File: config.mk
export PLATFORM = asap7
export DESIGN_NAME = serial_bit_order_rx
export DESIGN_NICKNAME = d
export VERILOG_FILES = /design/src/rtl/serial_bit_order_rx.sv
export SDC_FILE = /design/constraint.sdc
export NUM_CORES = 1
export LEC_CHECK = 0
export ABC_AREA = 1
export BUFFER_PORTS_ARGS = -buffer_cell BUFx4_ASAP7_75t_R
export CORE_MARGIN = 2
export CORE_UTILIZATION = 30
export CORNER = WC
export DETAILED_ROUTE_END_ITERATION = 8
export HOLD_SLACK_MARGIN = 15.0
export PLACE_DENSITY = 0.46
export SETUP_SLACK_MARGIN = 5.0
export SYNTH_ARGS = -nofsm -noshare
export SYNTH_HDL_FRONTEND = slang
export SYNTH_SLANG_ARGS = --single-unit
File: constraint.sdc
# times in ps, capacitances in fF
create_clock -name clk -period 750 [get_ports clk]
set_input_delay 150 -clock clk [delete_from_list [all_inputs] [get_ports clk]]
set_output_delay 150 -clock clk [all_outputs]
set_load 5 [all_outputs]
File: src/rtl/serial_bit_order_rx.sv
// Serial-to-parallel receiver that restores per-word bit order (MSB- or LSB-first).
// Optional even-parity bit per word when SERIAL_RX_PARITY_EN is defined.
module serial_bit_order_rx #(
  parameter int unsigned WIDTH = 8,
  parameter int unsigned CNT_W = $clog2(WIDTH + 1)
) (
  input  logic             clk,
  input  logic             rst_n,
  input  logic             sin,
  input  logic             sin_valid,
  output logic             sin_ready,
  input  logic             lsb_first,
  output logic [WIDTH-1:0] dout,
  output logic             dout_valid,
  input  logic             dout_ready,
`ifdef SERIAL_RX_PARITY_EN
  output logic             parity_err,
`endif
  output logic             overrun,
  input  logic             overrun_clr
);

`ifdef SERIAL_RX_PARITY_EN
  localparam int unsigned NBITS = WIDTH + 1;
  localparam int unsigned CW    = CNT_W + 1;
`else
  localparam int unsigned NBITS = WIDTH;
  localparam int unsigned CW    = CNT_W;
`endif

  typedef enum logic {COLLECT = 1'b0, FULL = 1'b1} state_e;

  state_e           state_q, state_d;
  logic [CW-1:0]    cnt_q, cnt_d;
  logic [WIDTH-1:0] shreg_q, shreg_d;
  logic             lsb_q, lsb_d;
  logic [WIDTH-1:0] dout_q, dout_d;
  logic             dout_valid_q, dout_valid_d;
  logic             overrun_q, overrun_d;
  logic             order_c;
  logic [WIDTH-1:0] word_c;
  logic             complete_c;
`ifdef SERIAL_RX_PARITY_EN
  logic             par_q, par_d;
  logic             perr_q, perr_d;
  logic             pbit_c;
`endif

  // State and datapath registers
  always_ff @(posedge clk) begin
    if (!rst_n) begin
      state_q      <= COLLECT;
      cnt_q        <= '0;
      shreg_q      <= '0;
      lsb_q        <= 1'b0;
      dout_q       <= '0;
      dout_valid_q <= 1'b0;
      overrun_q    <= 1'b0;
`ifdef SERIAL_RX_PARITY_EN
      par_q        <= 1'b0;
      perr_q       <= 1'b0;
`endif
    end else begin
      state_q      <= state_d;
      cnt_q        <= cnt_d;
      shreg_q      <= shreg_d;
      lsb_q        <= lsb_d;
      dout_q       <= dout_d;
      dout_valid_q <= dout_valid_d;
      overrun_q    <= overrun_d;
`ifdef SERIAL_RX_PARITY_EN
      par_q        <= par_d;
      perr_q       <= perr_d;
`endif
    end
  end

  // Next-state: assembly, completion, output buffer and overrun
  always_comb begin
    state_d      = state_q;
    cnt_d        = cnt_q;
    shreg_d      = shreg_q;
    lsb_d        = lsb_q;
    dout_d       = dout_q;
    dout_valid_d = dout_valid_q;
    overrun_d    = overrun_q & ~overrun_clr;
    order_c      = lsb_q;
    word_c       = shreg_q;
    complete_c   = 1'b0;
`ifdef SERIAL_RX_PARITY_EN
    par_d        = par_q;
    perr_d       = perr_q;
    pbit_c       = par_q;
`endif

    if (dout_valid_q && dout_ready) dout_valid_d = 1'b0;

    case (state_q)
      COLLECT: begin
        if (sin_valid) begin
          // Order is latched on the first bit and held for the rest of the word
          if (cnt_q == '0) begin
            order_c = lsb_first;
            lsb_d   = lsb_first;
          end
          if (cnt_q < CW'(WIDTH)) begin
            word_c = order_c ? {sin, shreg_q[WIDTH-1:1]} : {shreg_q[WIDTH-2:0], sin};
          end
`ifdef SERIAL_RX_PARITY_EN
          else begin
            pbit_c = sin;
          end
          par_d = pbit_c;
`endif
          shreg_d = word_c;
          if (cnt_q == CW'(NBITS - 1)) begin
            if (!dout_valid_q || dout_ready) begin
              complete_c = 1'b1;
              cnt_d      = '0;
            end else begin
              state_d = FULL;
              cnt_d   = CW'(NBITS);
            end
          end else begin
            cnt_d = cnt_q + CW'(1);
          end
        end
      end
      FULL: begin
        if (sin_valid) overrun_d = 1'b1;
        if (dout_ready) begin
          complete_c = 1'b1;
          cnt_d      = '0;
          state_d    = COLLECT;
        end
      end
      default: state_d = COLLECT;
    endcase

    if (complete_c) begin
      dout_d       = word_c;
      dout_valid_d = 1'b1;
`ifdef SERIAL_RX_PARITY_EN
      perr_d       = (^word_c) ^ pbit_c;
`endif
    end
  end

  assign sin_ready  = (state_q == COLLECT);
  assign dout       = dout_q;
  assign dout_valid = dout_valid_q;
  assign overrun    = overrun_q;
`ifdef SERIAL_RX_PARITY_EN
  assign parity_err = perr_q;
`endif

endmodule
After elaboration in Yosys (flattened, before gate mapping)
Index checks and enable logic that the tools add are counted.

Bits in registers: 24. Input bits: 7. Output and inout port bits: 11. Word-level logic and storage cells: 48.

Add/sub/neg operators: 1. $lt $le $gt $ge: 1. Equal/unequal tests: 3. Multiplexer cells: 26. Bitwise operators: 3. Reduce and logical (&&, ||, !) cells: 7.

Operators with widths (number): two-way mux 8 bit (4); two-way mux 4 bit (4); two-way mux 1 bit (15); one-hot mux 4 bit (2 select lines) (1); adder 4 x 1 -> 4 bit (second input constant) (1); == test 4 x 3 -> 1 bit (second input constant) (1); logical NOT 4 bit (1); less-than comparator 4 bit (second input constant) (1); != test 2 bit (second input constant) (2); one-hot mux 1 bit (2 select lines) (2); AND reduction 2 bit (2); NOT 1 bit (2); nonzero test 2 bit (1); AND 1 bit (1); logical AND 1 bit (1); logical NOT 1 bit (1); logical OR 1 bit (1).

Depth between registers and ports, before layout
Gate-level depths: netlist (run 1).

Depth in word-level cells: 8. Depth in mapped cells: 8. Depth with buffers taken out: 7.

Worst setup path before layout (run 1)
No wires, ideal clock.

Path type: in2reg. Start point: input port sin_valid. End point: register dout_q[6], in the netlist dout[6]. Arrival time: 349.5 ps. Required time: 720.0 ps. Slack: 370.5 ps. Stages on the path: 7. Path buffers: 3. Path through: AND3x4 -> BUFx12f -> AO21x1 -> BUFx6f -> BUFx12f -> OAI21x1 -> AOI21x1.

Word-level cells in the longest chain between the ends: 2. Elaborated cells between the ends (all ways): 4. Classes of those cells: 4 x mux.

Ends and longest elaborated chain: from (decl) (line 10) `input logic sin_valid,`; two-way mux 1 bit or two-way mux 8 bit (tied branches) (line 100) `if (sin_valid) begin`; one-hot mux 1 bit (2 select lines) or two-way mux 8 bit (tied branches) (line 98) `case (state_q)`; to (signal assigned) (line 68) `dout_q <= dout_d;`; to (decl) (line 37) `logic [WIDTH-1:0] dout_q, dout_d;`.

Parallel ways exist; a longest one is shown, timed or not. A chain may end at the register's enable or synchronous reset.

Worst setup path after layout (run 1)
Start point: register cnt_q[0]. End point: register dout_q[5], in the netlist dout[5].

Word-level cells in the longest chain between the ends: 8. Elaborated cells between the ends (all ways): 13. Classes of those cells: 1 x order compare; 1 x eq/ne; 10 x mux; 1 x reduce/logical.

Ends and longest elaborated chain: from (decl) (line 34) `logic [CW-1:0] cnt_q, cnt_d;`; from (signal assigned) (line 65) `cnt_q <= cnt_d;`; logical NOT 4 bit (line 102) `if (cnt_q == '0) begin`; two-way mux 1 bit; two-way mux 1 bit (line 100); two-way mux 1 bit (line 98); two-way mux 8 bit (line 107) `word_c = order_c ? {sin, shreg_q[WIDTH-1:1]} : {shreg_q[WIDTH-2:0], sin};`; two-way mux 8 bit (line 106) `if (cnt_q < CW'(WIDTH)) begin`; two-way mux 8 bit (line 100); two-way mux 8 bit (line 98).

Parallel ways exist; a longest one is shown, timed or not. The select of a mux whose other input is x is not followed.

==> flow_summary.json, run 1 <==
{
  "yosysWarnings": 1,
  "num-fill-cells": 312,
  "rows": 28,
  "yosysSeqAreaShare": 0.379,
  "drt_iter0_markers": 43,
  "cts_buffer_depth": 2,
  "clk_latency_ps": 72,
  "syn-num-nets": 151,
  "min_path_type": "register to register",
  "final.period_utilization": 0.585,
  "synthCells": 144,
  "intPower_uw": 38.7,
  "path_class": "register to register",
  "fmax_mhz": 2280,
  "initial_core_util": 0.314,
  "ant_nets": 0,
  "area_growth_pct": 14.9,
  "coreArea_um2": 58.8,
  "finalNetCount": 168,
  "post_drt_via_cell_ratio": 5.34,
  "vias": 1149,
  "path_max_fanout": 16,
  "grt.overflow.total": 0,
  "worst_clock_skew_ps": 6.98,
  "grt_pass1_vias": 1147,
  "grt_use_total": 0.0303,
  "reg2reg_from": "cnt_q[0]$_SDFFE_PN0P_",
  "setup.reg_to_reg.worst_slack_ps": 312,
  "cts_buffers": 3,
  "dp_hpwl_um": 253,
  "first_pass_iters": 2,
  "pwr-share-seq": 0.587,
  "post_synth.cell_area_avg_um2": 0.128,
  "yosys_register_bits": 24,
  "dieArea_um2": 140,
  "drc": 0,
  "portBuffers": 17,
  "power_density_mw_per_mm2": 2640,
  "p_switching_uw": 17.2,
  "hold_depth": 3,
  "final_common_cell": "AOI21x1",
  "place_congestion": 0.513,
  "rsz0062_at_grt": "no",
  "total_power_uw": 56.1,
  "slew_viol_final": 0,
  "grt_pass1_wl_um": 536,
  "cts_tree": "done",
  "grt_max_degree": 17,
  "synth_top_area_frac": 0.379,
  "seq_area_um2": 7.00,
  "pin_count": 18,
  "slew_headroom": 0.204,
  "die_w_um": 11.9,
  "cts_sinks": 24,
  "netlist_top_cells_area": "DFFHQNx1, AOI21x1, NOR2x1",
  "drive_above_1_share": 0.220,
  "maxCapViolCount": 0,
  "post-cts-setup-buffer-count": 0,
  "cts-resized-gates": 0,
  "htreeDepth": 1,
  "hold_viol_final": 0,
  "tightestPinTransition_ps": 255,
  "setup_viol": 0,
  "crit_arrival_ps": 489,
  "required_ps": 801,
  "cts_hold_buf": 0,
  "layout_common_cells": "AOI21x1, DFFHQNx1, INVx1, NOR2x1, BUFx4",
  "vdd_ir_drop_max_mv": 0.588,
  "sw_frac_of_total": 0.306,
  "end_kind": "register",
  "outcome": "complete, no violations",
  "wl_um": 324,
  "clkPwrFrac": 0.212,
  "clk_pin_slew_ps": 62,
  "multi_input_area_um2": 9.51,
  "fin_setup_tns_ps": 0,
  "root_buffer": "BUFx2",
  "synth_cell_types": 22,
  "yosysTopAreaCell": "DFFHQNx1",
  "min_period_ps": 438,
  "post_drt_wl_per_cell_um": 1.51,
  "syn_area_um2": 18.5,
  "cp-start-kind": "register",
  "p_leak_uw": 0.252,
  "r2r-end": "dout[5]$_SDFFE_PN0P_",
  "die_h_um": 11.9,
  "p_comb_frac": 0.201,
  "r2r_cells": 6,
  "n_antenna_cell": 0,
  "critPathLaunch": "cnt_q[0]$_SDFFE_PN0P_",
  "endpoint": "dout[5]$_SDFFE_PN0P_"
}
per-layer routing:
layer | vias up | global-route usage | wire, µm
M1 | 487 | - | -
M2 | 619 | 0.0637 | 143
M3 | 33 | 0.0598 | 152
M4 | 10 | 0.0153 | 22
M5 | 0 | 0.00861 | 5
M6 | 0 | 0 | 0
M7 | - | 0 | 0
final cells by class:
cell class,count,share of cell area
inverter,24,0.0508
sequential,24,0.329
clock buffer,3,0.0103
multi-input combinational,90,0.447
timing repair buffer,18,0.0851
tap,56,0.0769
cells by family (layout without fill, tap and decap cells):
group,Yosys count,in the layout,share of synthesized area
AOI/OAI and AO/OA,47,47,0.290
buffers and inverters,30,45,0.107
DFF,24,24,0.379
and+or+nand+nor,43,43,0.224
how the worst min path moves through the flow:
stage                                        from                     to
after global placement       dout[7]$_SDFFE_PN0P_   dout[7]$_SDFFE_PN0P_
after detailed placement     dout[7]$_SDFFE_PN0P_   dout[7]$_SDFFE_PN0P_
after CTS                    dout[0]$_SDFFE_PN0P_   dout[0]$_SDFFE_PN0P_
after global routing         dout[0]$_SDFFE_PN0P_   dout[0]$_SDFFE_PN0P_
after floorplan           dout_valid$_SDFFE_PN0P_  cnt_q[3]$_SDFFE_PN0P_
final                        dout[0]$_SDFFE_PN0P_   dout[0]$_SDFFE_PN0P_
cell usage after synthesis:
library cell and count:
AND2x2 2, NOR2x1 20, NAND2x1 12, BUFx2 2, OAI21x1 12, OA21x2 3, AOI21x1 27, AND3x4 1
AND3x1 1, NAND2x2 3, OR3x1 2, BUFx12f 2, OA211x2 1, INVx2 2, DFFHQNx1 24, BUFx6f 1
OR4x2 1, NOR2x2 1, BUFx3 1, INVx1 22, AO22x1 1, AO21x1 3
registers in the layout (all words and copies together) (netlist names):
signal,flops
dout,8
shreg_q,8
cnt_q,4
dout_valid,1
lsb_q,1
overrun,1
state_q,1
power by group through the flow:
stage / registers (µW) / clock network [µW] / logic, µW
after detailed placement: 34.2 / 0 / 11.4
final: 32.9 / 11.9 / 11.3
after CTS: 33.0 / 12.2 / 11.5
after global placement: 34.2 / 0 / 11.3
after global routing: 33.1 / 13.2 / 12.1
after floorplan: 34.1 / 0 / 10.1
worst max-delay path: stages (launching register included):
cell and delay, ps:
DFFHQNx1 125, NOR2x2 43, NAND2x2 28, NOR2x1 17, AO21x1 109, BUFx2 72
AOI21x1 18
per-stage QoR:
stage / utilization / cell area (µm²) / setup WS, ps / instances / hold WS [ps]
2_1_floorplan: - / 18.5 / 371 / 144 / 109
3_3_place_gp: 0.358 / 21.0 / 266 / 212 / 98.7
3_5_place_dp: 0.358 / 21.0 / 262 / 212 / 99.8
4_1_cts: 0.361 / 21.2 / 310 / 215 / 99.1
5_1_grt: 0.361 / 21.2 / 297 / 215 / 103
6_report: 0.361 / 21.2 / 312 / 215 / 97.9
Power figures use the tool's default switching activity.
==> run 2, diff against run 1 <==
--- a/config.mk
+++ b/config.mk
@@ -12,7 +12,7 @@
 export CORNER = WC
 export DETAILED_ROUTE_END_ITERATION = 8
 export HOLD_SLACK_MARGIN = 15.0
-export PLACE_DENSITY = 0.46
+export PLACE_DENSITY = 0.47
 export SETUP_SLACK_MARGIN = 5.0
 export SYNTH_ARGS = -nofsm -noshare
 export SYNTH_HDL_FRONTEND = slang
==> constraint.sdc (replaced) <==
# times in ps, capacitances in fF
create_clock -name clk -period 365 [get_ports clk]
set_input_delay 73 -clock clk [delete_from_list [all_inputs] [get_ports clk]]
set_output_delay 73 -clock clk [all_outputs]
set_load 5 [all_outputs]
==> flow_summary.json, run 2 (synthesis results as in run 1) <==
{
  "critPathMaxStageDelay_ps": 104,
  "drive_above_1_share": 0.287,
  "worst_clock_skew_ps": 6.42,
  "vias": 1210,
  "required_ps": 418,
  "clk_latency_ps": 73,
  "p_switching_uw": 36.2,
  "endpoint": "dout[4]$_SDFFE_PN0P_",
  "post_drt_via_cell_ratio": 5.33,
  "cts_buffers": 3,
  "die_h_um": 11.9,
  "final_util": 0.380,
  "critPathLaunch": "cnt_q[1]$_SDFFE_PN0P_",
  "cts_hold_buf": 0,
  "finalWorstSetupSlack_ps": 15.8,
  "dieArea_um2": 140,
  "cp-start-kind": "register",
  "drt_iter0_markers": 20,
  "post_drt_wl_per_cell_um": 1.48,
  "outcome": "complete, no violations",
  "path_class": "register to register",
  "root_buffer": "BUFx2",
  "portBuffers": 17,
  "clkPwrFrac": 0.227,
  "final.period_utilization": 0.957,
  "worstHoldStart": "dout_ready",
  "path_buf_inv": 1,
  "cp_slowest_cell": "DFFHQNx1",
  "clk_pin_slew_ps": 62,
  "post-place-ws_ps": 14.0,
  "power_density_mw_per_mm2": 5340,
  "holdWs_ps": 41.4,
  "pin_count": 18,
  "fin_setup_tns_ps": 0,
  "min_period_ps": 349,
  "place_congestion": 0.516,
  "cts_sinks": 24,
  "drc": 0,
  "final_common_cell": "AOI21x1",
  "seq_area_um2": 7.01,
  "maxCapViolCount": 0,
  "critical_path_depth": 7,
  "r2r-end": "dout[4]$_SDFFE_PN0P_",
  "intPower_uw": 82.8,
  "wl_um": 336,
  "htreeDepth": 1,
  "multi_input_area_um2": 9.52,
  "n_antenna_cell": 0,
  "grt_max_degree": 18,
  "setup_viol": 0,
  "grt_use_total": 0.0297,
  "setup.reg_to_reg.worst_slack_ps": 16,
  "p_leak_uw": 0.279,
  "slew_viol_final": 0,
  "fmax_mhz": 2860,
  "path_cells": "NAND2x2 -> INVx2 -> NAND2x2 -> OAI21x1 -> NAND2x1 -> AOI21x1 -> AOI21x1",
  "die_w_um": 11.9,
  "grt_pass1_vias": 1135,
  "end_kind": "register",
  "rows": 28,
  "p_comb_frac": 0.210,
  "num-fill-cells": 304,
  "tightestPinTransition_ps": 140,
  "path_max_fanout": 8,
  "cts_tree": "done",
  "layout_common_cells": "AOI21x1, DFFHQNx1, INVx1, NOR2x1, BUFx4",
  "coreArea_um2": 58.8,
  "pwr-share-seq": 0.563,
  "grt_pass1_wl_um": 524,
  "cp_top_family": "flip-flops",
  "grt.overflow.total": 0,
  "first_pass_iters": 2,
  "area_growth_pct": 20.9,
  "cts_buffer_depth": 2,
  "dp_hpwl_um": 253,
  "rsz0062_at_grt": "yes",
  "min_path_type": "input port to register",
  "vdd_ir_drop_max_mv": 1.05,
  "hold_viol_final": 0,
  "crit_arrival_ps": 402,
  "initial_core_util": 0.314,
  "reg2reg_from": "cnt_q[1]$_SDFFE_PN0P_",
  "slew_headroom": 0.561,
  "ant_nets": 0,
  "sw_frac_of_total": 0.303,
  "r2r_cells": 7,
  "fin_cells": 227,
  "place_inst": 219,
  "finalNetCount": 179
}
## run 2: cell types whose count changed in the layout (fill, tap and decap cells not counted), sizes merged
cell / previous run / this run
BUF: 21 / 33
## run 2: area by class of cell
type                            count  area share
Clock buffer                        4      0.0130
Inverter                           24      0.0483
Multi-Input combinational cell     90       0.426
Sequential cell                    24       0.314
Tap cell                           56      0.0731
Timing Repair Buffer               29       0.126
## run 2: repair_timing
action / in CTS / in global routing
endpoints found under the hold margin: 0 / 0
endpoints found under the setup margin: 0 / 8
resized for setup: 0 / 5
setup buffers: 0 / 2
## run 2: tightest hold or removal path, delay by kind of cell
kind,cells,cell delay [ps]
AOI/OAI and AO/OA,1,13
and+or+nand+nor,1,29
buffers and inverters,1,29
## run 2: worst min path at each step
stage	endpoint	depth (start not counted)
6_report	cnt_q[3]$_SDFFE_PN0P_	3
3_5_place_dp	dout[1]$_SDFFE_PN0P_	3
5_1_grt	cnt_q[3]$_SDFFE_PN0P_	3
4_1_cts	cnt_q[3]$_SDFFE_PN0P_	3
3_3_place_gp	dout[4]$_SDFFE_PN0P_	3
2_1_floorplan	cnt_q[2]$_SDFFE_PN0P_	1
## run 2: metal layers
layer  wire, µm  part of all wire  track usage  vias to the layer above
M2          143              0.43       0.0656                      650
M4           20             0.060       0.0124                       15
M1            -                 -            -                      510
M6            0                 0            0                        0
M7            0                 0            0                        -
M3          159              0.47       0.0556                       35
M5           13             0.039       0.0113                        0
## run 2: stage by stage
stage,cell area (µm²),total power (µW)
after global placement,21.7,94.4
after detailed placement,21.7,94.4
after CTS,22.0,119
after floorplan,18.5,90.5
final,22.4,119
after global routing,22.4,124
## run 2: power groups by stage
stage | clock network, µW | logic, µW | registers (µW)
after global routing | 30.1 | 26.6 | 67.5
final | 27.1 | 25.0 | 67.2
after CTS | 27.6 | 24.7 | 67.2
after floorplan | 0 | 20.5 | 69.9
after detailed placement | 0 | 24.6 | 69.8
after global placement | 0 | 24.6 | 69.8
==> run 3, diff against run 2 <==
--- a/config.mk
+++ b/config.mk
@@ -6,13 +6,14 @@
 export NUM_CORES = 1
 export LEC_CHECK = 0
 export ABC_AREA = 1
-export BUFFER_PORTS_ARGS = -buffer_cell BUFx4_ASAP7_75t_R
+export CORE_ASPECT_RATIO = 1.4
 export CORE_MARGIN = 2
 export CORE_UTILIZATION = 30
 export CORNER = WC
 export DETAILED_ROUTE_END_ITERATION = 8
+export DONT_BUFFER_PORTS = 1
 export HOLD_SLACK_MARGIN = 15.0
-export PLACE_DENSITY = 0.47
+export PLACE_DENSITY = 0.45
 export SETUP_SLACK_MARGIN = 5.0
 export SYNTH_ARGS = -nofsm -noshare
 export SYNTH_HDL_FRONTEND = slang
==> flow_summary.json, run 3 (synthesis results as in run 1) <==
{
  "place_congestion": 0.530,
  "post_drt_via_cell_ratio": 5.01,
  "required_ps": 422,
  "finalNetCount": 167,
  "num-fill-cells": 298,
  "grt.overflow.total": 0,
  "reg2reg_from": "cnt_q[0]$_SDFFE_PN0P_",
  "r2r_cells": 7,
  "sw_frac_of_total": 0.315,
  "initial_core_util": 0.318,
  "crit_arrival_ps": 407,
  "final_common_cell": "AOI21x1",
  "rsz0062_at_grt": "yes",
  "setup.reg_to_reg.worst_slack_ps": 15,
  "p_switching_uw": 37.8,
  "pin_count": 18,
  "final_util": 0.367,
  "clk_latency_ps": 76,
  "setup_viol": 0,
  "dieArea_um2": 141,
  "drive_above_1_share": 0.233,
  "path_class": "register to register",
  "end_kind": "register",
  "slew_viol_final": 0,
  "portBuffers": 0,
  "clkPwrFrac": 0.228,
  "n_antenna_cell": 0,
  "cts_buffers": 3,
  "fin_setup_tns_ps": 0,
  "intPower_uw": 82.0,
  "drt_iter0_markers": 7,
  "wl_um": 346,
  "grt_max_degree": 18,
  "drc": 0,
  "dp_hpwl_um": 267,
  "root_buffer": "BUFx2",
  "vdd_ir_drop_max_mv": 1.24,
  "htreeDepth": 1,
  "path_max_fanout": 8,
  "grt_pass1_vias": 1130,
  "path_cells": "NAND2x2 -> INVx2 -> NAND2x2 -> OAI21x1 -> NAND2x1 -> AOI21x1 -> AOI21x1",
  "min_period_ps": 350,
  "cts_buffer_depth": 2,
  "outcome": "complete, no violations",
  "slew_headroom": 0.404,
  "cp_slowest_cell": "DFFHQNx1",
  "ant_nets": 0,
  "worst_clock_skew_ps": 10.0,
  "die_h_um": 13.3,
  "rows": 33,
  "first_pass_iters": 2,
  "worstHoldStart": "overrun_clr",
  "p_leak_uw": 0.235,
  "vias": 1127,
  "fmax_mhz": 2860,
  "grt_pass1_wl_um": 550,
  "pwr-share-seq": 0.562,
  "cts_sinks": 24,
  "power_density_mw_per_mm2": 5620,
  "layout_common_cells": "AOI21x1, DFFHQNx1, INVx1, NOR2x1",
  "maxCapViolCount": 0,
  "die_w_um": 10.6,
  "holdWs_ps": 19.7,
  "cp-start-kind": "register",
  "p_comb_frac": 0.210,
  "clk_pin_slew_ps": 72,
  "area_growth_pct": 15.6,
  "cts_tree": "done",
  "post_drt_wl_per_cell_um": 1.54,
  "r2r-end": "dout[4]$_SDFFE_PN0P_",
  "coreArea_um2": 58.2,
  "min_path_type": "input port to register",
  "hold_viol_final": 0,
  "grt_use_total": 0.0306,
  "min_to": "overrun$_SDFF_PN0_",
  "critPathMaxStageDelay_ps": 110,
  "tightestPinTransition_ps": 191,
  "final.period_utilization": 0.959,
  "hold_depth": 3
}
-- run 3: cell count changes in the layout (fill, tap and decap cells not counted) --
cell / delta
BUFx3: +1
INVx3: +2
INVx2: -1
BUFx2: +2
BUFx4: -17
BUFx6f: +1
-- run 3: cell type report --
type | count | area, µm² | area share
flip-flops and latches | 24 | 7.01 | 0.328
multi-input cells | 90 | 9.52 | 0.445
clock inverters | 1 | 0.0729 | 0.00341
clock buffers | 3 | 0.219 | 0.0102
repair buffers | 17 | 1.53 | 0.0716
well taps | 66 | 1.92 | 0.0900
inverters | 24 | 1.09 | 0.0512
-- run 3: layer usage --
| metal | part of all wire | GRT usage | routed length (µm) |
|---|---|---|---|
| M7 | 0 | 0 | 0 |
| M6 | 0 | 0 | 0 |
| M5 | 0.040 | 0.0137 | 14 |
| M4 | 0.075 | 0.0158 | 26 |
| M3 | 0.51 | 0.0622 | 177 |
| M2 | 0.37 | 0.0578 | 128 |
-- run 3: worst max-delay path by stage --
stage | start | endpoint | slack (ps) | cells past startpoint
6_report | cnt_q[0]$_SDFFE_PN0P_ | dout[4]$_SDFFE_PN0P_ | 15 | 7
5_1_grt | cnt_q[0]$_SDFFE_PN0P_ | dout[4]$_SDFFE_PN0P_ | -3 | 7
4_1_cts | cnt_q[3]$_SDFFE_PN0P_ | state_q$_SDFF_PN0_ | 9 | 5
3_5_place_dp | cnt_q[1]$_SDFFE_PN0P_ | dout[4]$_SDFFE_PN0P_ | 12 | 8
3_3_place_gp | cnt_q[2]$_SDFFE_PN0P_ | dout[4]$_SDFFE_PN0P_ | 12 | 7
2_1_floorplan | state_q$_SDFF_PN0_ | dout[6]$_SDFFE_PN0P_ | 7 | 7
-- run 3: power groups by stage --
| stage | logic (µW) | clock network (µW) | registers (µW) |
|---|---|---|---|
| 2_1_floorplan | 20.5 | 0 | 69.9 |
| 3_3_place_gp | 22.8 | 0 | 70.0 |
| 3_5_place_dp | 22.8 | 0 | 70.0 |
| 4_1_cts | 24.5 | 28.4 | 67.5 |
| 5_1_grt | 26.9 | 29.8 | 67.8 |
| 6_report | 25.2 | 27.4 | 67.4 |
-- run 3: worst max-delay path, delay by kind of cell (launching register included) --
family          cells  cell delay [ps]
buf+inv             1               21
simple gates        3              104
flops               1              110
compound gates      3               97
-- run 3: through the flow --
stage	total power [µW]	std cells	worst slack, ps	cell area, µm²
after floorplan	90.5	144	7.05	18.5
after global placement	92.8	210	11.7	20.1
after detailed placement	92.8	210	12.2	20.1
after CTS	120	220	8.86	20.9
after global routing	124	225	-3.24	21.4
final	120	225	15.1	21.4
-- run 3: timing repair --
item                                    in CTS  in global routing
endpoints found under the setup margin       4                 17
cloned                                       0                  2
setup buffers                                3                  2
pin swaps                                    5                  5
endpoints found under the hold margin       14                  1
gates resized for setup                      1                  5
hold buffers                                 3                  1
